The PDK used here is ASAP7 with modified .lib files: the timing, capacitance and power values were changed, while the .lef, .gds and wire RC files are unchanged. All results below are for the modified .lib, and differ from what the original PDK gives.

### src/rtl/mem_stage_lsu_pkg.sv
// Shared RV32I pipeline types for the memory stage: the EX/MEM -> MEM/WB stage
// word, the load/store funct3 encodings, the LSU FSM state, and the byte-lane
// helpers used by the LSU. Imported as rv32i_types::* by the other files.
package rv32i_types;

  typedef logic [31:0] rv32i_word;
  typedef logic [3:0]  rv32i_mem_wmask;

  typedef enum logic [6:0] {
    op_lui   = 7'b0110111,
    op_auipc = 7'b0010111,
    op_jal   = 7'b1101111,
    op_jalr  = 7'b1100111,
    op_br    = 7'b1100011,
    op_load  = 7'b0000011,
    op_store = 7'b0100011,
    op_imm   = 7'b0010011,
    op_reg   = 7'b0110011,
    op_csr   = 7'b1110011
  } rv32i_opcode;

  typedef enum logic [2:0] {
    lb  = 3'b000,
    lh  = 3'b001,
    lw  = 3'b010,
    lbu = 3'b100,
    lhu = 3'b101
  } load_funct3_t;

  typedef enum logic [2:0] {
    sb = 3'b000,
    sh = 3'b001,
    sw = 3'b010
  } store_funct3_t;

  // LSU sequencing: IDLE accepts/passes instructions, ACCESS waits on memory.
  typedef enum logic {
    IDLE   = 1'b0,
    ACCESS = 1'b1
  } lsu_state_t;

  // Decoded control fields carried alongside the instruction.
  typedef struct packed {
    logic [6:0] opcode;
    logic [2:0] funct3;
    logic [6:0] funct7;
    logic       load_regfile;
    logic       dmem_read;
    logic       dmem_write;
    logic [4:0] rd;
  } ControlWord;

  // Datapath values carried alongside the instruction.
  typedef struct packed {
    rv32i_word pc;
    rv32i_word rs1_out;
    rv32i_word rs2_out;
    rv32i_word alu_out;
    rv32i_word data_mdr;
  } DataWord;

  typedef struct packed {
    ControlWord cw;
    DataWord    dw;
  } rv32i_stage;

  // Byte enables for a store at byte offset off within the addressed word.
  function automatic rv32i_mem_wmask wmask_gen(store_funct3_t funct3, logic [1:0] off);
    rv32i_mem_wmask mask;
    case (funct3)
      sb:      mask = 4'b0001 << off;
      sh:      mask = 4'b0011 << off;
      sw:      mask = 4'b1111;
      default: mask = 4'b0000;
    endcase
    return mask;
  endfunction

  // Move the addressed bytes of a read word down to bit 0 and extend them.
  function automatic rv32i_word load_fmt(load_funct3_t funct3, logic [1:0] off,
                                         rv32i_word rdata);
    rv32i_word shifted;
    rv32i_word result;
    shifted = rdata >> {off, 3'b000};
    case (funct3)
      lb:      result = {{24{shifted[7]}}, shifted[7:0]};
      lbu:     result = {24'h000000, shifted[7:0]};
      lh:      result = {{16{shifted[15]}}, shifted[15:0]};
      lhu:     result = {16'h0000, shifted[15:0]};
      lw:      result = shifted;
      default: result = '0;
    endcase
    return result;
  endfunction

  // Halfword accesses need an even offset, word accesses offset zero.
  // When both read and write are set the access is treated as a store.
  function automatic logic is_misaligned(logic is_store, logic [2:0] funct3,
                                         logic [1:0] off);
    logic half;
    logic word;
    if (is_store) begin
      half = (store_funct3_t'(funct3) == sh);
      word = (store_funct3_t'(funct3) == sw);
    end else begin
      half = (load_funct3_t'(funct3) == lh) || (load_funct3_t'(funct3) == lhu);
      word = (load_funct3_t'(funct3) == lw);
    end
    return (half && off[0]) || (word && (off != 2'b00));
  endfunction

endpackage

### src/rtl/mem_stage_lsu_load_align.sv
// Load data alignment: shifts the addressed bytes of a memory word down to
// bit 0 and sign/zero-extends per the load funct3. Purely combinational so a
// future cache line-extraction path can reuse it.
module load_align
  import rv32i_types::*;
(
  input  logic [2:0] funct3_i,
  input  logic [1:0] offset_i,
  input  rv32i_word  rdata_i,
  output rv32i_word  data_o
);

  // Offset shift plus extension of the returned memory word.
  always_comb begin
    data_o = load_fmt(load_funct3_t'(funct3_i), offset_i, rdata_i);
  end

endmodule

### src/rtl/mem_stage_lsu.sv
// Memory-stage load/store unit. Non-memory instructions pass to WB in one
// cycle; a load/store is captured into a hold register, its request is held
// on the data-memory port until dmem_resp, and the formatted result is then
// emitted toward WB. Upstream is stalled while an access is outstanding.
//
// Optional build macro LSU_MISALIGN_TRAP_EN: misaligned halfword/word accesses
// skip memory, pass through in one cycle with their writeback and memory
// enables cleared, and are flagged on misalign_o. Without it the address is
// silently word-aligned and there is no misalign_o port.
module mem_stage_lsu
  import rv32i_types::*;
#(
  parameter int unsigned ADDR_W      = 32,
  parameter bit          ALIGN_CHECK = 1'b1
) (
  input  logic              clk,
  input  logic              rst,
  input  rv32i_stage        ex_mem_i,
  input  logic              ex_mem_valid_i,
  output logic              mem_stall_o,
  output logic [ADDR_W-1:0] dmem_address,
  output logic              dmem_read,
  output logic              dmem_write,
  output logic [3:0]        dmem_wmask,
  output logic [31:0]       dmem_wdata,
  input  logic [31:0]       dmem_rdata,
  input  logic              dmem_resp,
  output rv32i_stage        mem_wb_o,
  output logic              mem_wb_valid_o
`ifdef LSU_MISALIGN_TRAP_EN
  ,
  output logic              misalign_o
`endif
);

  lsu_state_t     state_q, state_d;
  rv32i_stage     hold_q, hold_d;
  rv32i_stage     mem_wb_q, mem_wb_d;
  logic           mem_wb_valid_q, mem_wb_valid_d;
  rv32i_mem_wmask wmask_q, wmask_d;
  rv32i_word      wdata_q, wdata_d;
`ifdef LSU_MISALIGN_TRAP_EN
  logic           misalign_q, misalign_d;
`endif

  logic       in_mem_op;
  logic       in_misaligned;
  logic [1:0] in_off;
  logic       hold_is_load;
  rv32i_word  load_data;
  logic [31:0] addr_word;

  assign in_off       = ex_mem_i.dw.alu_out[1:0];
  assign in_mem_op    = ex_mem_valid_i &
                        (ex_mem_i.cw.dmem_read | ex_mem_i.cw.dmem_write);
  // A write request wins over a read, so only pure reads return load data.
  assign hold_is_load = hold_q.cw.dmem_read & ~hold_q.cw.dmem_write;

`ifdef LSU_MISALIGN_TRAP_EN
  assign in_misaligned = ALIGN_CHECK && in_mem_op &&
                         is_misaligned(ex_mem_i.cw.dmem_write,
                                       ex_mem_i.cw.funct3, in_off);
`else
  assign in_misaligned = 1'b0;
  // Alignment checking is not compiled in; ALIGN_CHECK has no effect here.
  if (ALIGN_CHECK) begin : g_align_check_unused
  end
`endif

  // The memory side only ever sees word addresses; byte lanes come from the mask.
  assign addr_word    = {hold_q.dw.alu_out[31:2], 2'b00};
  assign dmem_address = addr_word[ADDR_W-1:0];
  assign dmem_wdata   = wdata_q;

  load_align u_load_align (
    .funct3_i (hold_q.cw.funct3),
    .offset_i (hold_q.dw.alu_out[1:0]),
    .rdata_i  (dmem_rdata),
    .data_o   (load_data)
  );

  // Next-state, request and stall decode for the IDLE/ACCESS sequencer.
  always_comb begin
    // NOTE: every signal driven here gets a default first, so no path through
    // the case can leave one unassigned and infer a latch.
    state_d        = state_q;
    hold_d         = hold_q;
    wmask_d        = wmask_q;
    wdata_d        = wdata_q;
    mem_wb_d       = mem_wb_q;
    mem_wb_valid_d = 1'b0;
    mem_stall_o    = 1'b0;
    dmem_read      = 1'b0;
    dmem_write     = 1'b0;
    dmem_wmask     = '0;
`ifdef LSU_MISALIGN_TRAP_EN
    misalign_d     = 1'b0;
`endif

    case (state_q)
      IDLE: begin
        if (in_mem_op && !in_misaligned) begin
          // Capture the access; the request goes out from the hold register.
          mem_stall_o = 1'b1;
          hold_d      = ex_mem_i;
          wmask_d     = ex_mem_i.cw.dmem_write
                        ? wmask_gen(store_funct3_t'(ex_mem_i.cw.funct3), in_off)
                        : '0;
          wdata_d     = ex_mem_i.dw.rs2_out << {in_off, 3'b000};
          state_d     = ACCESS;
        end else begin
          // Non-memory (or trapped) instruction: straight through to WB.
          mem_wb_d       = ex_mem_i;
          mem_wb_valid_d = ex_mem_valid_i;
`ifdef LSU_MISALIGN_TRAP_EN
          if (in_misaligned) begin
            mem_wb_d.cw.load_regfile = 1'b0;
            mem_wb_d.cw.dmem_read    = 1'b0;
            mem_wb_d.cw.dmem_write   = 1'b0;
          end
          misalign_d = in_misaligned;
`endif
        end
      end

      ACCESS: begin
        // ex_mem_i is ignored here; everything comes from the hold register.
        dmem_write  = hold_q.cw.dmem_write;
        dmem_read   = hold_is_load;
        dmem_wmask  = wmask_q;
        mem_stall_o = ~dmem_resp;
        if (dmem_resp) begin
          mem_wb_d = hold_q;
          if (hold_is_load) begin
            mem_wb_d.dw.data_mdr = load_data;
          end
          mem_wb_valid_d = 1'b1;
          state_d        = IDLE;
        end
      end

      default: state_d = IDLE;
    endcase
  end

  // State, hold and MEM/WB registers; reset abandons any outstanding access.
  always_ff @(posedge clk) begin
    // NOTE: sequential state uses non-blocking assignments so every register
    // samples the pre-edge values of the others.
    if (rst) begin
      state_q        <= IDLE;
      hold_q         <= '0;
      wmask_q        <= '0;
      wdata_q        <= '0;
      mem_wb_q       <= '0;
      mem_wb_valid_q <= 1'b0;
    end else begin
      state_q        <= state_d;
      hold_q         <= hold_d;
      wmask_q        <= wmask_d;
      wdata_q        <= wdata_d;
      mem_wb_q       <= mem_wb_d;
      mem_wb_valid_q <= mem_wb_valid_d;
    end
  end

`ifdef LSU_MISALIGN_TRAP_EN
  // Misalignment flag registered alongside mem_wb_valid_o.
  always_ff @(posedge clk) begin
    if (rst) begin
      misalign_q <= 1'b0;
    end else begin
      misalign_q <= misalign_d;
    end
  end

  assign misalign_o = misalign_q;
`endif

  assign mem_wb_o       = mem_wb_q;
  assign mem_wb_valid_o = mem_wb_valid_q;

endmodule

### config.mk
export PLATFORM = asap7
export DESIGN_NAME = mem_stage_lsu
export DESIGN_NICKNAME = d
export VERILOG_FILES = /design/src/rtl/mem_stage_lsu_pkg.sv /design/src/rtl/mem_stage_lsu_load_align.sv /design/src/rtl/mem_stage_lsu.sv
export SDC_FILE = /design/constraint.sdc
export NUM_CORES = 1
export LEC_CHECK = 0
export ABC_AREA = 1
export BC_NLDM_LIB_FILES = /design/modified/asap7sc7p5t_AO_RVT_FF_nldm_211120.lib /design/modified/asap7sc7p5t_INVBUF_RVT_FF_nldm_220122.lib /design/modified/asap7sc7p5t_OA_RVT_FF_nldm_211120.lib /design/modified/asap7sc7p5t_SIMPLE_RVT_FF_nldm_211120.lib /design/modified/asap7sc7p5t_SEQ_RVT_FF_nldm_220123.lib
export BUFFER_PORTS_ARGS = -buffer_cell BUFx2_ASAP7_75t_R
export CAP_MARGIN = 20
export CORE_ASPECT_RATIO = 0.6
export CORE_MARGIN = 1
export CORE_UTILIZATION = 35
export CORNER = BC
export DETAILED_ROUTE_END_ITERATION = 12
export SLEW_MARGIN = 20
export SYNTH_ARGS = -nofsm -noshare
export SYNTH_HDL_FRONTEND = slang
export SYNTH_HIERARCHICAL = 1
export SYNTH_MINIMUM_KEEP_SIZE = 0
export SYNTH_SLANG_ARGS = --single-unit
### constraint.sdc
# times in ps, capacitances in fF
create_clock -name clk -period 185 [get_ports clk]
set_input_delay 9.25 -clock clk [delete_from_list [all_inputs] [get_ports clk]]
set_output_delay 9.25 -clock clk [all_outputs]
set_load 2 [all_outputs]
### asap7_excerpts/config.mk
# From asap7/config.mk (excerpt)
# A value set with ?= is a default, which the design's own settings replace.
export DONT_USE_CELLS          = *x1p*_ASAP7* *xp*_ASAP7*
export DONT_USE_CELLS          += SDF* ICG*
export IO_PLACER_H             ?= M4
export IO_PLACER_V             ?= M5
export PLACE_DENSITY ?= 0.60
export MIN_ROUTING_LAYER       ?= M2
export MIN_CLK_ROUTING_LAYER   ?= M4
export MAX_ROUTING_LAYER       ?= M7
### asap7_excerpts/tech.lef
# From asap7/lef/asap7_tech_1x_201209.lef (excerpt)
LAYER M2
  TYPE ROUTING ;
  DIRECTION HORIZONTAL ;
  WIDTH 0.018 ;
  PITCH 0.045 0.036 ;
END M2
LAYER M3
  TYPE ROUTING ;
  DIRECTION VERTICAL ;
  PITCH 0.036 ;
  WIDTH 0.018 ;
END M3
LAYER M4
  TYPE ROUTING ;
  DIRECTION HORIZONTAL ;
  PITCH 0.048 ;
  WIDTH 0.024 ;
END M4
LAYER M5
  TYPE ROUTING ;
  DIRECTION VERTICAL ;
  PITCH 0.048 ;
  WIDTH 0.024 ;
END M5
LAYER M6
  TYPE ROUTING ;
  DIRECTION HORIZONTAL ;
  PITCH 0.064 ;
  WIDTH 0.032 ;
END M6
LAYER M7
  TYPE ROUTING ;
  DIRECTION VERTICAL ;
  PITCH 0.064 ;
  WIDTH 0.032 ;
  TYPE ROUTING ;
  DIRECTION VERTICAL ;
END M7
# From asap7/lef/asap7sc7p5t_28_R_1x_220121a.lef (excerpt)
SITE asap7sc7p5t
  CLASS CORE ;
  SIZE 0.054 BY 0.270 ;
END asap7sc7p5t
### asap7_excerpts/setRC.tcl
# From asap7/setRC.tcl (excerpt)
# kohm/um and fF/um, for estimates until the routed wires are extracted.
set_layer_rc -layer M2 -resistance 4.62311E-02 -capacitance 1.84542E-01
set_layer_rc -layer M3 -resistance 3.63251E-02 -capacitance 1.53955E-01
set_layer_rc -layer M4 -resistance 2.03083E-02 -capacitance 1.89434E-01
set_layer_rc -layer M5 -resistance 1.93005E-02 -capacitance 1.71593E-01
set_layer_rc -layer M6 -resistance 1.18619E-02 -capacitance 1.76146E-01
set_layer_rc -layer M7 -resistance 1.25311E-02 -capacitance 1.47030E-01
set_wire_rc -signal -resistance 3.23151E-02 -capacitance 1.73323E-01
set_wire_rc -clock -resistance 5.13971E-02 -capacitance 1.44549E-01
### asap7_excerpts/modified/cells.lib
/* modified .lib: these are not the original PDK's values */
/* An excerpt, not the whole library; the values are the modified ones that the flow read. It holds,
   for a selection of cell families, the type with the most total area after synthesis of the first
   run. It also covers part of the worst setup path after layout of the first run. Some of that
   path's arcs have their delay table, with only the index points near the path's slews and loads.
   Of an arc's conditions, only those that set its delay on the path are kept. Further tables are
   examples, with their first few index points only. Units and nominal conditions, the same in each
   file, are given once. Everything else is left out. */
/* /design/modified/asap7sc7p5t_AO_RVT_FF_nldm_211120.lib (modified) */
library (asap7sc7p5t_AO_RVT_FF_nldm_211120) {
  delay_model : table_lookup;
  capacitive_load_unit (1,ff);
  leakage_power_unit : "1pW";
  time_unit : "1ps";
  voltage_unit : "1V";
  nom_voltage : 0.77;
  lu_table_template (delay_template_7x7_x1) {
    variable_1 : input_net_transition;
    variable_2 : total_output_net_capacitance;
  }
  power_lut_template (power_template_7x7_x1) {
    variable_1 : input_transition_time;
    variable_2 : total_output_net_capacitance;
  }
  cell (AOI21x1_ASAP7_75t_R) {
    area : 0.11664;
    leakage_power () {
      value : 117.957;
    }
    pin (Y) {
      direction : output;
      function : "(!A1 * !B) + (!A2 * !B)";
      timing () {
        related_pin : "A2";
        timing_sense : negative_unate;
        timing_type : combinational;
        cell_fall (delay_template_7x7_x1) {
          index_1 ("5, 10");
          index_2 ("0.36, 0.72, 1.44");
          values ( \
            "3.06669, 3.50508, 4.37194", \
            "3.53244, 4.0189, 4.93728" \
          );
        }
      }
      internal_power () {
        related_pin : "B";
        when : "(!A1 * !A2)";
        rise_power (power_template_7x7_x1) {
          index_1 ("5, 10, 20");
          index_2 ("0.36, 0.72, 1.44");
          values ( \
            "0.302064, 0.306511, 0.311133", \
            "0.296981, 0.299448, 0.3038", \
            "0.300928, 0.301811, 0.303395" \
          );
        }
      }
    }
    pin (A1) {
      direction : input;
      capacitance : 1.26459;
    }
    pin (A2) {
      direction : input;
      capacitance : 1.11157;
    }
    pin (B) {
      direction : input;
      capacitance : 1.26645;
    }
  }
}
/* /design/modified/asap7sc7p5t_INVBUF_RVT_FF_nldm_220122.lib (modified) */
library (asap7sc7p5t_INVBUF_RVT_FF_nldm_211120) {
  lu_table_template (delay_template_7x7_x1) {
    variable_1 : input_net_transition;
    variable_2 : total_output_net_capacitance;
  }
  cell (BUFx24_ASAP7_75t_R) {
    area : 0.4374;
    pin (Y) {
      direction : output;
      function : "A";
      timing () {
        related_pin : "A";
        timing_sense : positive_unate;
        timing_type : combinational;
        cell_fall (delay_template_7x7_x1) {
          index_1 ("20, 40");
          index_2 ("46.08, 92.16, 184.32");
          values ( \
            "28.1579, 35.0401, 47.9268", \
            "33.9089, 40.7826, 53.7123" \
          );
        }
      }
    }
    pin (A) {
      direction : input;
      capacitance : 2.89416;
    }
  }
  cell (BUFx2_ASAP7_75t_R) {
    area : 0.0729;
    leakage_power () {
      value : 94.8067;
    }
    pin (Y) {
      direction : output;
      function : "A";
    }
    pin (A) {
      direction : input;
      capacitance : 0.640517;
    }
  }
  cell (INVx1_ASAP7_75t_R) {
    area : 0.04374;
    leakage_power () {
      value : 45.9888;
    }
    pin (Y) {
      direction : output;
      function : "!A";
      timing () {
        related_pin : "A";
        timing_sense : negative_unate;
        timing_type : combinational;
        cell_rise (delay_template_7x7_x1) {
          index_1 ("5, 10");
          index_2 ("0.72, 1.44");
          values ( \
            "3.34624, 4.6186", \
            "4.2985, 5.70207" \
          );
        }
      }
    }
    pin (A) {
      direction : input;
      capacitance : 0.881994;
    }
  }
}
/* /design/modified/asap7sc7p5t_OA_RVT_FF_nldm_211120.lib (modified) */
library (asap7sc7p5t_OA_RVT_FF_nldm_211120) {
  lu_table_template (delay_template_7x7_x1) {
    variable_1 : input_net_transition;
    variable_2 : total_output_net_capacitance;
  }
  power_lut_template (power_template_7x7_x1) {
    variable_1 : input_transition_time;
    variable_2 : total_output_net_capacitance;
  }
  cell (OA21x2_ASAP7_75t_R) {
    area : 0.10206;
    leakage_power () {
      value : 95.8983;
    }
    pin (Y) {
      direction : output;
      function : "(A1 * B) + (A2 * B)";
      timing () {
        related_pin : "B";
        timing_sense : positive_unate;
        timing_type : combinational;
        when : "(A1 * !A2)";
        cell_rise (delay_template_7x7_x1) {
          index_1 ("5, 10, 20");
          index_2 ("1.44, 2.88");
          values ( \
            "9.89457, 11.4506", \
            "10.4546, 12.0097", \
            "11.5483, 13.1012" \
          );
        }
      }
      internal_power () {
        related_pin : "B";
        when : "(!A1 * A2)";
        rise_power (power_template_7x7_x1) {
          index_1 ("5, 10");
          index_2 ("1.44, 2.88, 5.76");
          values ( \
            "0.205623, 0.215139, 0.225743", \
            "0.200036, 0.20892, 0.220087" \
          );
        }
      }
    }
    pin (A1) {
      direction : input;
      capacitance : 0.859516;
    }
    pin (A2) {
      direction : input;
      capacitance : 0.901401;
    }
    pin (B) {
      direction : input;
      capacitance : 0.884486;
    }
  }
}
/* /design/modified/asap7sc7p5t_SIMPLE_RVT_FF_nldm_211120.lib (modified) */
library (asap7sc7p5t_SIMPLE_RVT_FF_nldm_250407) {
  lu_table_template (delay_template_7x7) {
    variable_1 : input_net_transition;
    variable_2 : total_output_net_capacitance;
  }
  cell (AND2x2_ASAP7_75t_R) {
    area : 0.08748;
    cell_leakage_power : 81.3367;
    leakage_power () {
      value : 81.3367;
    }
    pin (Y) {
      direction : output;
      function : "(A * B)";
      timing () {
        related_pin : "A";
        timing_sense : positive_unate;
        timing_type : combinational;
        cell_rise (delay_template_7x7) {
          index_1 ("5, 10, 20");
          index_2 ("1.44, 2.88, 5.76");
          values ( \
            "9.38227, 10.9888, 13.7601", \
            "10.0085, 11.6135, 14.3811", \
            "11.1261, 12.7396, 15.5155" \
          );
        }
      }
    }
    pin (A) {
      direction : input;
      capacitance : 0.769117;
    }
    pin (B) {
      direction : input;
      capacitance : 0.784735;
    }
  }
  cell (NAND2x1_ASAP7_75t_R) {
    area : 0.08748;
    cell_leakage_power : 75.2135;
    leakage_power () {
      value : 75.2135;
    }
    pin (Y) {
      direction : output;
      function : "(!A) + (!B)";
    }
    pin (A) {
      direction : input;
      capacitance : 1.61847;
    }
    pin (B) {
      direction : input;
      capacitance : 1.62082;
    }
  }
  cell (NAND2x2_ASAP7_75t_R) {
    area : 0.1458;
    pin (Y) {
      direction : output;
      function : "(!A) + (!B)";
      timing () {
        related_pin : "B";
        timing_sense : negative_unate;
        timing_type : combinational;
        cell_rise (delay_template_7x7) {
          index_1 ("80, 160");
          index_2 ("1.44, 2.88");
          values ( \
            "13.6208, 17.1667", \
            "19.2684, 23.8486" \
          );
        }
      }
    }
    pin (A) {
      direction : input;
      capacitance : 3.14863;
    }
    pin (B) {
      direction : input;
      capacitance : 3.33264;
    }
  }
  cell (NOR2x1_ASAP7_75t_R) {
    area : 0.08748;
    cell_leakage_power : 44.038;
    leakage_power () {
      value : 44.038;
    }
    pin (Y) {
      direction : output;
      function : "(!A * !B)";
      timing () {
        related_pin : "A";
        timing_sense : negative_unate;
        timing_type : combinational;
        cell_rise (delay_template_7x7) {
          index_1 ("5, 10, 20");
          index_2 ("0.72, 1.44");
          values ( \
            "4.94239, 6.31843", \
            "5.83015, 7.25011", \
            "6.97387, 8.66686" \
          );
        }
      }
    }
    pin (A) {
      direction : input;
      capacitance : 1.61237;
    }
    pin (B) {
      direction : input;
      capacitance : 1.6342;
    }
  }
  cell (TIELOx1_ASAP7_75t_R) {
    area : 0.04374;
    cell_leakage_power : 1.45341;
    leakage_power () {
      value : 1.45341;
    }
    pin (L) {
      direction : output;
      function : "0";
    }
  }
}
/* /design/modified/asap7sc7p5t_SEQ_RVT_FF_nldm_220123.lib (modified) */
library (asap7sc7p5t_SEQ_RVT_FF_nldm_220123) {
  lu_table_template (delay_template_7x7) {
    variable_1 : input_net_transition;
    variable_2 : total_output_net_capacitance;
  }
  power_lut_template (passive_power_template_7x1) {
    variable_1 : input_transition_time;
  }
  cell (DFFHQNx1_ASAP7_75t_R) {
    area : 0.2916;
    leakage_power () {
      value : 114.53;
    }
    pin (QN) {
      direction : output;
      function : "IQN";
    }
    pin (CLK) {
      direction : input;
      capacitance : 0.668173;
      internal_power () {
        when : "(!D * !QN)";
        fall_power (passive_power_template_7x1) {
          index_1 ("5, 10");
          values ( \
            "0.401466, 0.398225" \
          );
        }
      }
    }
    pin (D) {
      direction : input;
      capacitance : 0.795328;
    }
    ff (IQN,IQNN) {
      clocked_on : "CLK";
      next_state : "!D";
    }
  }
  cell (DFFHQNx3_ASAP7_75t_R) {
    area : 0.32076;
    pin (QN) {
      direction : output;
      function : "IQN";
      timing () {
        related_pin : "CLK";
        timing_sense : non_unate;
        timing_type : rising_edge;
        cell_fall (delay_template_7x7) {
          index_1 ("10, 20, 40");
          index_2 ("2.88, 5.76, 11.52, 23.04");
          values ( \
            "38.0561, 42.0588, 48.3218, 57.773", \
            "40.1169, 44.1205, 50.3845, 59.8221", \
            "43.0741, 47.0731, 53.3382, 62.7842" \
          );
        }
      }
    }
    pin (CLK) {
      direction : input;
      capacitance : 0.668383;
    }
    pin (D) {
      direction : input;
      capacitance : 0.7957;
    }
    ff (IQN,IQNN) {
      clocked_on : "CLK";
      next_state : "!D";
    }
  }
}
Results with the modified .lib:
# --- Word-level counts from Yosys, hierarchy flattened ---
# Cells that the tools add are included.
totals:
  word_cells: 67
  regBits: 408
op_classes:
  n_bitwise: 6
  muxes: 17
  reduce_logical: 4
  n_shift: 4
  n_eq_ne: 8
op_table:
  columns: ["op", "n"]
  rows:
  - ["$mux W185", 2]
  - ["$pmux W185 S2", 1]
  - ["$pmux W32 S5", 1]
  - ["$mux W32", 1]
  - ["$shl A32 B5 Y32", 1]
  - ["$shr A32 B5 Y32", 1]
  - ["$pmux W4 S3", 1]
  - ["$mux W4", 2]
  - ["$eq A3 B1 Y1 const B", 2]
  - ["$eq A3 B2 Y1 const B", 2]
  - ["$eq A3 B3 Y1 const B", 2]
  - ["$logic_not A3 Y1", 2]
  - ["$mux W1", 6]
  - ["$pmux W1 S2", 3]
  - ["$ne A2 B2 Y1 const B", 2]
  - ["$reduce_and A2 Y1", 2]
  - ["$shl A1 B2 Y4 const A", 1]
  - ["$shl A2 B2 Y4 const A", 1]
  - ["$not A1 Y1", 3]
  - ["$and A1 B1 Y1", 2]
  - ["$or A1 B1 Y1", 1]

# --- Logic depth before layout (Yosys ltp) ---
# Gate-level depths: netlist of the first run.
logic_depth:
  depth_word: 5
  mapped_depth: 13
  depth_no_buf: 10

# --- Hierarchy ---
# Netlist of the first run, hierarchy kept.
modules_own_cells:
  columns: ["module", "seq_area_each_um2", "area_each_um2", "cells_per_inst", "n_inst"]
  rows:
  - ["mem_stage_lsu", 118.973, 286.628, 2266, 1]
  - ["load_align", 0.000, 20.835, 201, 1]

# --- Least setup slack after synthesis of the first run ---
# Ideal clock, no wire load.
synth_timing:
  kind: "register to register"
  start: "register hold_q[32] in the netlist's numbering"
  end: "register mem_wb_q (netlist bit mem_wb_o[18])"
  path_slack_ps: 28.4
  path_stages_with_launch: 14
  arrival_ps: 145.2
  n_path_buf: 3
  cell_sequence: "DFFHQNx1 > INVx1 > BUFx12f > INVx6 > BUFx12f > AOI21x1 > AOI22x1 > INVx4 > BUFx12f > AOI21x1 > NAND2x2 > AOI21x1 > AO22x1 > AOI21x1"
synth_via:
  elab_chain_len: 5
synth_lines:
  columns: ["item", "line", "text"]
  rows:
  - ["start: declaration", "mem_stage_lsu.sv:37", "rv32i_stage hold_q, hold_d;"]
  - ["start signal: assignment", "mem_stage_lsu.sv:159", "hold_q <= hold_d;"]
  - ["$shr A32 B5 Y32", "mem_stage_lsu_pkg.sv:84", "shifted = rdata >> {off, 3'b000};"]
  - ["$pmux W32 S5", "mem_stage_lsu_pkg.sv:85", "case (funct3)"]
  - ["net load_data[18]", "mem_stage_lsu.sv:50", "rv32i_word load_data;"]
  - ["$mux W32", "mem_stage_lsu.sv:134", "if (hold_is_load) begin"]
  - ["$mux W185", "mem_stage_lsu.sv:132", "if (dmem_resp) begin"]
  - ["$pmux W185 S2", "mem_stage_lsu.sv:100", "case (state_q)"]
  - ["end signal: assignment", "mem_stage_lsu.sv:162", "mem_wb_q <= mem_wb_d;"]
  - ["end: declaration", "mem_stage_lsu.sv:38", "rv32i_stage mem_wb_q, mem_wb_d;"]
# The timed path passes the listed nets, and every way through them passes these cells. The select of a mux whose other input is x is not followed.
# A chain may end at the register's enable or synchronous reset.

# --- Worst setup path after layout of the first run ---
layout_timing:
  start: "register state_q"
  end: "register mem_wb_q (netlist bit mem_wb_o[100])"
layout_via:
  elab_chain_len: 3
  elab_cells_between_ends: 5
  classes_between: "eq/ne: 2; mux: 1; bitwise: 1; reduce/logical: 1"
layout_lines:
  columns: ["item", "line", "text"]
  rows:
  - ["start: declaration", "mem_stage_lsu.sv:36", "lsu_state_t state_q, state_d;"]
  - ["start signal: assignment", "mem_stage_lsu.sv:158", "state_q <= state_d;"]
  - ["$not A1 Y1 (no source line)", null, null]
  - ["$ne A2 B2 Y1 (no source line)", null, null]
  - ["$reduce_and A2 Y1 (no source line)", null, null]
# Several ways; a longest one is shown, not always the timed one.

# --- The excerpt's cells in the synthesized netlist of the first run ---
synth_cell_usage:
  columns: ["cell_type", "n", "area_um2"]
  rows:
  - ["DFFHQNx1", 408, 118.973]
  - ["AOI21x1", 451, 52.605]
  - ["OA21x2", 300, 30.618]
  - ["NAND2x1", 183, 16.009]
  - ["BUFx2", 198, 14.434]
  - ["INVx1", 307, 13.428]
  - ["AND2x2", 49, 4.287]
  - ["NOR2x1", 44, 3.849]
  - ["NAND2x2", 22, 3.208]
  - ["TIELOx1", 1, 0.044]
  - ["types not in the excerpt (16)", 504, 50.009]
  - ["total", 2467, 307.463]

# --- Cell delays on the worst setup path of the routed design of the first run ---
# Loads are pin plus wire capacitance. Wire resistance can move a delay away from a plain table lookup.
layout_launch:
  kind: "register to register"
  launch_clk_at_ps: 67.8
layout_arcs:
  columns: ["cell_type", "arc", "edge_in_out", "wire_delay_in_ps", "in_slew_ps", "fanout", "load_fF", "arc_delay_ps", "out_arrival_ps"]
  rows:
  - ["DFFHQNx3", "CLK->QN", "rise->fall", 0.0, 17.0, 5, 8.37, 46.1, 113.9]
  - ["BUFx12f", "A->Y", "fall->fall", 0.6, 25.2, 3, 5.93, 17.0, 131.5]
  - ["BUFx6f", "A->Y", "fall->fall", 0.2, 7.0, 9, 19.17, 16.5, 148.1]
  - ["BUFx24", "A->Y", "fall->fall", 5.6, 26.8, 31, 66.78, 24.1, 177.8]
  - ["NAND2x2", "B->Y", "fall->rise", 45.9, 144.7, 1, 0.95, 16.7, 240.3]
  - ["OA21x2", "B->Y", "rise->rise", 0.1, 18.1, 1, 1.18, 11.1, 251.5]
  - ["AOI21x1", "A2->Y", "rise->fall", 0.1, 6.8, 1, 0.83, 3.8, 255.3]
layout_path_end:
  arrival_ps: 255.4
  required_ps: 254.5
  path_slack_ps: -0.9

Results with the modified .lib:
==> results of run 1 <==
final timing paths:
path,from,endpoint,depth (start not counted)
worst max-delay path,state_q$_SDFF_PP0_,mem_wb_o[100]$_SDFFE_PP0P_,6
worst min-delay path,ex_mem_i[158],mem_wb_o[158]$_SDFFE_PP0P_,8
worst max register to register,state_q$_SDFF_PP0_,mem_wb_o[100]$_SDFFE_PP0P_,6
worst min register to register,hold_q[94]$_SDFFE_PP0P_,mem_wb_o[94]$_SDFFE_PP0P_,2
routing by layer:
layer	GRT usage	routed length, um	share of wire	up-vias
M7	0	0	0	-
M6	0	0	0	0
M5	0.02320	461	0.048	2
M4	0.02542	901	0.094	467
M3	0.2093	4652	0.49	1888
M2	0.2407	3541	0.37	15387
M1	-	-	-	11081
registers in the layout (all words and copies together), names as in the netlist:
register and count:
mem_wb_valid_o 1, mem_wb_o 185, wmask_q 4, state_q 1
dmem_wdata 32, dmem_address 30, hold_q 155
power groups by stage:
stage	registers (mW)	logic [mW]	clock network, mW
after global routing	2.30	2.86	2.11
after floorplan	2.31	1.83	0
after detailed placement	2.34	2.30	0
final	2.28	2.74	2.00
after global placement	2.33	2.29	0
after CTS	2.28	2.53	2.02
through the flow:
stage	total power, mW	setup TNS, ps	std cells
5_1_grt	7.267	-17.83	4177
4_1_cts	6.835	-12.61	3677
6_report	7.024	-1.277	4177
3_3_place_gp	4.622	0	3011
2_1_floorplan	4.140	0	2468
3_5_place_dp	4.641	0	3011
tightest hold or removal path: cells and delay by family:
| kind | cells | cell delay (ps) |
|---|---|---|
| and+or+nand+nor | 1 | 7 |
| buffers and inverters | 5 | 59 |
| AOI/OAI and AO/OA | 2 | 12 |
cells in the final DEF, fill, tap and decap left out, drive strengths merged:
cell type  instances
OAI21             34
AOI211            10
TIELO              2
BUF             1731
AND3              32
DFFHQN           408
OA21             300
INV              326
AO21             324
AOI22             16
NAND2            205
AO22              33
NOR2              44
AOI21            451
AND2              49
NAND3              1
timing repair:
| item | CTS | global route |
|---|---|---|
| hold endpoints to repair | 408 | 339 |
| gates cloned | 4 | 3 |
| pin swaps | 1 | 8 |
| gates resized for setup | 27 | 54 |
| endpoints found under the setup margin | 7 | 110 |
| setup buffers | 12 | 0 |
| hold buffers | 614 | 499 |
cell type report:
cell class | instances | area, um2 | area share
flip-flops and latches | 408 | 119.0 | 0.2744
repair buffers | 1707 | 131.4 | 0.3031
clock buffers | 24 | 6.619 | 0.01527
tie cells | 2 | 0.08748 | 0.0002017
well taps | 211 | 6.153 | 0.01419
repair inverters | 1 | 0.08748 | 0.0002017
multi-input cells | 1499 | 155.2 | 0.3580
inverters | 312 | 13.97 | 0.03221
clock inverters | 13 | 1.006 | 0.002320
cell families (layout without fill, tap and decap cells):
kind of cell,Yosys count,in the layout,share of synthesized area
and+or+nand+nor,331,331,0.09859
other,1,2,0.0001423
buffers and inverters,559,2057,0.1112
AOI/OAI and AO/OA,1168,1168,0.4031
DFF,408,408,0.3869
==> impl_results.html, run 1 <==
<table>
<tr><th>Metric</th><th>Value</th></tr>
<tr><th colspan="2">Logic synthesis</th></tr>
<tr><td>Count of warnings emitted by yosys</td><td>33</td></tr>
<tr><td>Share of Yosys cell area claimed by the top area cell type</td><td>0.3869</td></tr>
<tr><td>Fraction of registers with async set or reset after synthesis</td><td>0</td></tr>
<tr><td>Leading cell types by total area after synthesis</td><td>DFFHQNx1_ASAP7_75t_R, AOI21x1_ASAP7_75t_R, OA21x2_ASAP7_75t_R</td></tr>
<tr><td>Leading cell types by count after synthesis</td><td>AOI21x1_ASAP7_75t_R, DFFHQNx1_ASAP7_75t_R, AO21x1_ASAP7_75t_R, INVx1_ASAP7_75t_R, OA21x2_ASAP7_75t_R</td></tr>
<tr><td>Most common flop cell mapped by yosys</td><td>DFFHQNx1_ASAP7_75t_R</td></tr>
<tr><td>Instance count of the mapped netlist</td><td>2,467</td></tr>
<tr><td>Post-Synthesis Mean Instance Area</td><td>0.1246 um2</td></tr>
<tr><td>Unique masters post-synth</td><td>26</td></tr>
<tr><td>Cell taking the most area after synthesis</td><td>DFFHQNx1_ASAP7_75t_R</td></tr>
<tr><td>Number of synthesized register bits</td><td>408</td></tr>
<tr><td>Post-synthesis sequential area ratio</td><td>0.3869</td></tr>
<tr><td>Netlist area before placement</td><td>307.5 um2</td></tr>
<tr><td>Cell with the most instances after synthesis</td><td>AOI21x1_ASAP7_75t_R</td></tr>
<tr><th colspan="2">Power</th></tr>
<tr><td>Power density of the placed cells</td><td>16,200 nW/um2</td></tr>
<tr><td>Switch Pwr</td><td>3.413 mW</td></tr>
<tr><td>Combinational power share</td><td>0.390</td></tr>
<tr><td>Worst voltage drop across the vdd grid</td><td>11.98 mV</td></tr>
<tr><td>Fraction of power spent switching nets</td><td>0.4860</td></tr>
<tr><td>Proportion of power drawn by flip-flops and latches</td><td>0.325</td></tr>
<tr><td>Clock network fraction of total power</td><td>0.285</td></tr>
<tr><td>P_int</td><td>3.610 mW</td></tr>
<tr><td>Static leakage</td><td>256.1 nW</td></tr>
<tr><th colspan="2">Drt</th></tr>
<tr><td>Detail-routed via count per cell</td><td>6.901</td></tr>
<tr><td>Number of design rule violations left after detail routing</td><td>0</td></tr>
<tr><td>Final WL</td><td>9557 um</td></tr>
<tr><td>Remaining number of nets flagged by the antenna check after routing</td><td>0</td></tr>
<tr><td>Number of search-and-repair iterations in the first detailed-routing pass</td><td>4</td></tr>
<tr><td>Total number of vias</td><td>28,825</td></tr>
<tr><td>Drt first-iter violations</td><td>323</td></tr>
<tr><td>Routed len/inst</td><td>2.288 um</td></tr>
<tr><th colspan="2">Setup path</th></tr>
<tr><td>Family with the most delay on the worst path</td><td>buffers and inverters</td></tr>
<tr><td>Count of buffer and inverter cells on the critical path</td><td>3</td></tr>
<tr><td>Worst stage delay on the critical path</td><td>46 ps</td></tr>
<tr><td>Critical path launch point type</td><td>flop</td></tr>
<tr><td>Crit path required time</td><td>255 ps</td></tr>
<tr><td>Data arrival time at the worst-slack endpoint</td><td>255 ps</td></tr>
<tr><td>Critical path's slowest cell</td><td>DFFHQNx3_ASAP7_75t_R</td></tr>
<tr><td>Worst reg-to-reg setup slack</td><td>-0.9 ps</td></tr>
<tr><td>Highest net fanout along the worst path</td><td>31</td></tr>
<tr><td>Kind of critical path</td><td>reg -&gt; reg</td></tr>
<tr><td>Critical path cell sequence</td><td>BUFx12f -&gt; BUFx6f -&gt; BUFx24 -&gt; NAND2x2 -&gt; OA21x2 -&gt; AOI21x1</td></tr>
<tr><td>Type of destination of the critical path</td><td>flop</td></tr>
<tr><th colspan="2">Placement</th></tr>
<tr><td>GPL Wtd Cong</td><td>0.5809</td></tr>
<tr><td>DP Worst Slack</td><td>5.454 ps</td></tr>
<tr><td>Area after detailed placement</td><td>339.8 um2</td></tr>
<tr><td>Port Buffers</td><td>475</td></tr>
<tr><td>Half-perimeter wire length after placement</td><td>6262 um</td></tr>
<tr><th colspan="2">Global routing</th></tr>
<tr><td>Pin count of the biggest net entering global routing</td><td>63</td></tr>
<tr><td>Total GRT Usage</td><td>0.1027</td></tr>
<tr><td>Remaining global-route overflow</td><td>0</td></tr>
<tr><td>Wire length of the first global-routing pass</td><td>13,360 um</td></tr>
<tr><td>Via count of the first global-routing pass</td><td>25,036</td></tr>
<tr><th colspan="2">Status</th></tr>
<tr><td>Violations in the final reports</td><td>negative setup slack</td></tr>
<tr><td>Outcome</td><td>finished, violations left</td></tr>
<tr><th colspan="2">Cells and area</th></tr>
<tr><td>Fraction of final layout cells with drive strength greater than 1</td><td>0.5396</td></tr>
<tr><td>Fill cell total of the finished layout</td><td>4,170</td></tr>
<tr><td>Number of nets in the layout</td><td>4,173</td></tr>
<tr><td>Post-route cell area</td><td>433.6 um2</td></tr>
<tr><td>Ant diodes</td><td>0</td></tr>
<tr><td>Area growth from synthesis to layout</td><td>41.03%</td></tr>
<tr><td>Post-route core utilization</td><td>0.5001</td></tr>
<tr><th colspan="2">Timing</th></tr>
<tr><td>Final period utilization</td><td>1.005</td></tr>
<tr><td>Number of slew-limit violations in the final report</td><td>0</td></tr>
<tr><td>Setup violations, final</td><td>3</td></tr>
<tr><td>Maximum operating frequency</td><td>5.379 GHz</td></tr>
<tr><td>Slew Limit Headroom</td><td>0.5427</td></tr>
<tr><td>Final worst clock skew</td><td>7.628 ps</td></tr>
<tr><td>Post-layout minimum cycle time</td><td>185.9 ps</td></tr>
<tr><td>Total count of hold-check failures in the final report</td><td>0</td></tr>
<tr><td>Worst hold slack after final layout</td><td>1.325 ps</td></tr>
<tr><td>Actual transition at the worst max-transition pin</td><td>146.3 ps</td></tr>
<tr><td>Final setup margin</td><td>-0.8911 ps</td></tr>
<tr><td>Setup repair after global routing missed its margin</td><td>yes</td></tr>
<tr><th colspan="2">Clock tree</th></tr>
<tr><td>Root buffer cell</td><td>BUFx8_ASAP7_75t_R</td></tr>
<tr><td>CTS HTree Levels</td><td>1</td></tr>
<tr><td>TritonCTS buffer count</td><td>21</td></tr>
<tr><td>Clock latency at the later pin of the worst-skew pair</td><td>71 ps</td></tr>
<tr><td>TritonCTS clock tree</td><td>built</td></tr>
<tr><td>Clock slew at reported path FFs</td><td>25 ps</td></tr>
<tr><td>Sink count of the clock tree</td><td>408</td></tr>
<tr><td>Buffers from clock root to sink, at most</td><td>3</td></tr>
<tr><th colspan="2">Die</th></tr>
<tr><td>Horizontal extent of the die</td><td>40.26 um</td></tr>
<tr><td>Area of the die</td><td>1005 um2</td></tr>
<tr><td>Placeable Area</td><td>867.1 um2</td></tr>
<tr><td>Chip height</td><td>24.96 um</td></tr>
<tr><td>Initial core utilization</td><td>0.3546</td></tr>
<tr><td>FP Rows</td><td>84</td></tr>
<tr><td>Top-level I/O count</td><td>478</td></tr>
<tr><th colspan="2">Min path</th></tr>
<tr><td>Type of the tightest min-delay check</td><td>in -&gt; reg</td></tr>
<tr><th colspan="2">Flow run</th></tr>
<tr><td>Max-cap violation count</td><td>0</td></tr>
</table>
No activity file was read; power rests on OpenSTA's default activity.
==> run 2: changes to the inputs <==
- CORE_MARGIN: 1 -> 2.5
Results with the modified .lib:
==> run 2 against run 1 <==
Effect of this change: the run still ends with negative setup slack unresolved; power increased by 2.1%; sequential power about the same; sequential cell count unchanged; non-clock buffer count grew 51; clock skew increased by 0.48 ps; final cell count is 1.3% higher; combinational power hardly changed; core utilization increased by 0.69 points; wire length up 6.7%; via count up 0.14%.
==> impl_results.html, run 2 (synthesized netlist as in run 1, its figures left out) <==
<table>
<tr><th>Metric</th><th>Value</th></tr>
<tr><th colspan="2">Drt</th></tr>
<tr><td>Detail-routed via count per cell</td><td>6.822</td></tr>
<tr><td>Remaining number of nets flagged by the antenna check after routing</td><td>0</td></tr>
<tr><td>Drt first-iter violations</td><td>439</td></tr>
<tr><td>Total number of vias</td><td>28,864</td></tr>
<tr><td>Number of design rule violations left after detail routing</td><td>0</td></tr>
<tr><td>Routed len/inst</td><td>2.411 um</td></tr>
<tr><td>Final WL</td><td>10,200 um</td></tr>
<tr><td>Number of search-and-repair iterations in the first detailed-routing pass</td><td>5</td></tr>
<tr><th colspan="2">Clock tree</th></tr>
<tr><td>CTS HTree Levels</td><td>1</td></tr>
<tr><td>Root buffer cell</td><td>BUFx8_ASAP7_75t_R</td></tr>
<tr><td>Buffers from clock root to sink, at most</td><td>3</td></tr>
<tr><td>TritonCTS clock tree</td><td>built</td></tr>
<tr><td>Clock slew at reported path FFs</td><td>17 ps</td></tr>
<tr><td>Sink count of the clock tree</td><td>408</td></tr>
<tr><td>TritonCTS buffer count</td><td>22</td></tr>
<tr><td>Clock latency at the later pin of the worst-skew pair</td><td>72 ps</td></tr>
<tr><th colspan="2">Timing</th></tr>
<tr><td>Maximum operating frequency</td><td>5.149 GHz</td></tr>
<tr><td>Total count of hold-check failures in the final report</td><td>0</td></tr>
<tr><td>Post-layout minimum cycle time</td><td>194.2 ps</td></tr>
<tr><td>Final worst clock skew</td><td>8.103 ps</td></tr>
<tr><td>Setup violations, final</td><td>37</td></tr>
<tr><td>Final period utilization</td><td>1.050</td></tr>
<tr><td>Actual transition at the worst max-transition pin</td><td>141.8 ps</td></tr>
<tr><td>Setup repair after global routing missed its margin</td><td>yes</td></tr>
<tr><td>Final setup margin</td><td>-9.211 ps</td></tr>
<tr><td>Number of slew-limit violations in the final report</td><td>0</td></tr>
<tr><td>Final total negative setup slack</td><td>-93.97 ps</td></tr>
<tr><td>Slew Limit Headroom</td><td>0.5570</td></tr>
<tr><th colspan="2">Min path</th></tr>
<tr><td>Type of the tightest min-delay check</td><td>in -&gt; reg</td></tr>
<tr><td>Hold Crit Depth</td><td>8</td></tr>
<tr><td>Launch instance of the worst min-delay path</td><td>ex_mem_i[109]</td></tr>
<tr><td>Worst min-delay path endpoint</td><td>mem_wb_o[109]$_SDFFE_PP0P_</td></tr>
<tr><th colspan="2">Cells and area</th></tr>
<tr><td>Sequential Area</td><td>119.0 um2</td></tr>
<tr><td>Fill cell total of the finished layout</td><td>4,038</td></tr>
<tr><td>Number of nets in the layout</td><td>4,225</td></tr>
<tr><td>Fraction of final layout cells with drive strength greater than 1</td><td>0.5425</td></tr>
<tr><td>Multi-input gate area</td><td>154.5 um2</td></tr>
<tr><td>Most common cell after layout, fill and taps aside</td><td>BUFx2_ASAP7_75t_R</td></tr>
<tr><td>Area growth from synthesis to layout</td><td>42.77%</td></tr>
<tr><td>Post-route core utilization</td><td>0.5070</td></tr>
<tr><td>Commonest non-fill, non-tap cells in the layout</td><td>BUFx2_ASAP7_75t_R, AOI21x1_ASAP7_75t_R, DFFHQNx1_ASAP7_75t_R, AO21x1_ASAP7_75t_R, INVx1_ASAP7_75t_R</td></tr>
<tr><td>Number of flip-flops under the largest register name</td><td>185</td></tr>
<tr><td>Ant diodes</td><td>0</td></tr>
<tr><th colspan="2">Die</th></tr>
<tr><td>Chip height</td><td>27.96 um</td></tr>
<tr><td>FP Rows</td><td>84</td></tr>
<tr><td>Placeable Area</td><td>865.9 um2</td></tr>
<tr><td>Area of the die</td><td>1210 um2</td></tr>
<tr><td>Top-level I/O count</td><td>478</td></tr>
<tr><td>Horizontal extent of the die</td><td>43.26 um</td></tr>
<tr><td>Initial core utilization</td><td>0.3551</td></tr>
<tr><th colspan="2">Global routing</th></tr>
<tr><td>Via count of the first global-routing pass</td><td>24,667</td></tr>
<tr><td>Remaining global-route overflow</td><td>0</td></tr>
<tr><td>Total GRT Usage</td><td>0.09120</td></tr>
<tr><td>Pin count of the biggest net entering global routing</td><td>73</td></tr>
<tr><td>Wire length of the first global-routing pass</td><td>14,150 um</td></tr>
<tr><th colspan="2">Setup path</th></tr>
<tr><td>Reg-to-reg endpoint</td><td>mem_wb_o[82]$_SDFFE_PP0P_</td></tr>
<tr><td>Data arrival time at the worst-slack endpoint</td><td>185 ps</td></tr>
<tr><td>Worst reg-to-reg setup slack</td><td>-6 ps</td></tr>
<tr><td>Reg-to-Reg Start</td><td>state_q$_SDFF_PP0_</td></tr>
<tr><td>Count of buffer and inverter cells on the critical path</td><td>2</td></tr>
<tr><td>R2R cell count</td><td>7</td></tr>
<tr><td>Highest net fanout along the worst path</td><td>36</td></tr>
<tr><td>Critical path cell sequence</td><td>BUFx4f -&gt; NOR2x2 -&gt; BUFx6f</td></tr>
<tr><td>Crit path required time</td><td>176 ps</td></tr>
<tr><td>Worst stage delay on the critical path</td><td>32 ps</td></tr>
<tr><td>Type of destination of the critical path</td><td>primary output</td></tr>
<tr><td>Kind of critical path</td><td>reg -&gt; out</td></tr>
<tr><td>Critical path launch point type</td><td>flop</td></tr>
<tr><td>Critical path's slowest cell</td><td>DFFHQNx1_ASAP7_75t_R</td></tr>
<tr><td>Family with the most delay on the worst path</td><td>buffers and inverters</td></tr>
<tr><th colspan="2">Placement</th></tr>
<tr><td>GPL Wtd Cong</td><td>0.5686</td></tr>
<tr><td>Half-perimeter wire length after placement</td><td>6874 um</td></tr>
<tr><td>Port Buffers</td><td>475</td></tr>
<tr><th colspan="2">Status</th></tr>
<tr><td>Violations in the final reports</td><td>negative setup slack</td></tr>
<tr><td>Outcome</td><td>finished, violations left</td></tr>
<tr><th colspan="2">Power</th></tr>
<tr><td>Static leakage</td><td>259.4 nW</td></tr>
<tr><td>Power density of the placed cells</td><td>16,340 nW/um2</td></tr>
<tr><td>Worst voltage drop across the vdd grid</td><td>10.52 mV</td></tr>
<tr><th colspan="2">Flow run</th></tr>
<tr><td>Max-cap violation count</td><td>0</td></tr>
</table>
[run 2: per-layer routing]
metal	routed length, um	part of all wire	GRT usage	vias to the layer above
M1	-	-	-	11187
M2	3506	0.34	0.1934	15431
M3	4955	0.49	0.1859	1773
M4	1063	0.10	0.03037	469
M5	674	0.066	0.03344	4
M6	0	0	0	0
M7	0	0	0	-
[run 2: worst max-delay path by stage]
stage / slack, ps / startpoint / depth (start not counted) / end
2_1_floorplan: 28 / hold_q[32]$_SDFFE_PP0P_ / 13 / mem_wb_o[18]$_SDFFE_PP0P_
3_3_place_gp: 11 / hold_q[32]$_SDFFE_PP0P_ / 10 / mem_wb_o[8]$_SDFFE_PP0P_
3_5_place_dp: 9 / hold_q[32]$_SDFFE_PP0P_ / 10 / mem_wb_o[27]$_SDFFE_PP0P_
4_1_cts: -10 / state_q$_SDFF_PP0_ / 5 / dmem_read
5_1_grt: -18 / state_q$_SDFF_PP0_ / 5 / dmem_read
6_report: -9 / hold_q[165]$_SDFFE_PP0P_ / 3 / dmem_write
[run 2: through the flow]
step           instance area, um2  cells  power, mW  worst slack (ps)  hold WS (ps)
6_report                    439.0   4231      7.174            -9.211         1.842
5_1_grt                     439.0   4231      7.417            -18.33       -0.4954
4_1_cts                     396.5   3674      6.969            -9.749        -50.65
3_5_place_dp                339.1   3000      4.650             9.476         21.53
3_3_place_gp                339.1   3000      4.632             11.03         21.43
2_1_floorplan               307.5   2468      4.140             28.43         9.188
[run 2: power breakdown]
| group | total (mW) | leakage [nW] | switching [mW] | internal, mW |
|---|---|---|---|---|
| combinational | 2.77 | 200 | 1.72 | 1.05 |
| clock | 2.12 | 9.22 | 1.52 | 0.604 |
| sequential | 2.28 | 49.9 | 0.234 | 2.05 |
[run 2: worst min-delay path, stage by stage]
cell and delay [ps]:
BUFx2_ASAP7_75t_R 10, BUFx2_ASAP7_75t_R 12, BUFx2_ASAP7_75t_R 12, BUFx2_ASAP7_75t_R 12, BUFx2_ASAP7_75t_R 13, NAND2x1_ASAP7_75t_R 5, OA21x2_ASAP7_75t_R 8, AOI21x1_ASAP7_75t_R 4
[run 2: final cells by class]
| cell class | count | area share |
|---|---|---|
| clock buffers | 30 | 0.01750 |
| clock inverters | 10 | 0.003454 |
| inverters | 312 | 0.03179 |
| multi-input cells | 1499 | 0.3519 |
| flip-flops and latches | 408 | 0.2711 |
| well taps | 211 | 0.01402 |
| tie cells | 2 | 0.0001993 |
| repair buffers | 1758 | 0.3099 |
| repair inverters | 1 | 0.0001329 |
[run 2: repair_timing]
action                                  in CTS  in global routing
resized for setup                           28                 39
setup buffers                               16                  1
cloned                                       5                  3
hold endpoints to repair                   408                343
hold buffers                               614                553
endpoints found under the setup margin       7                109
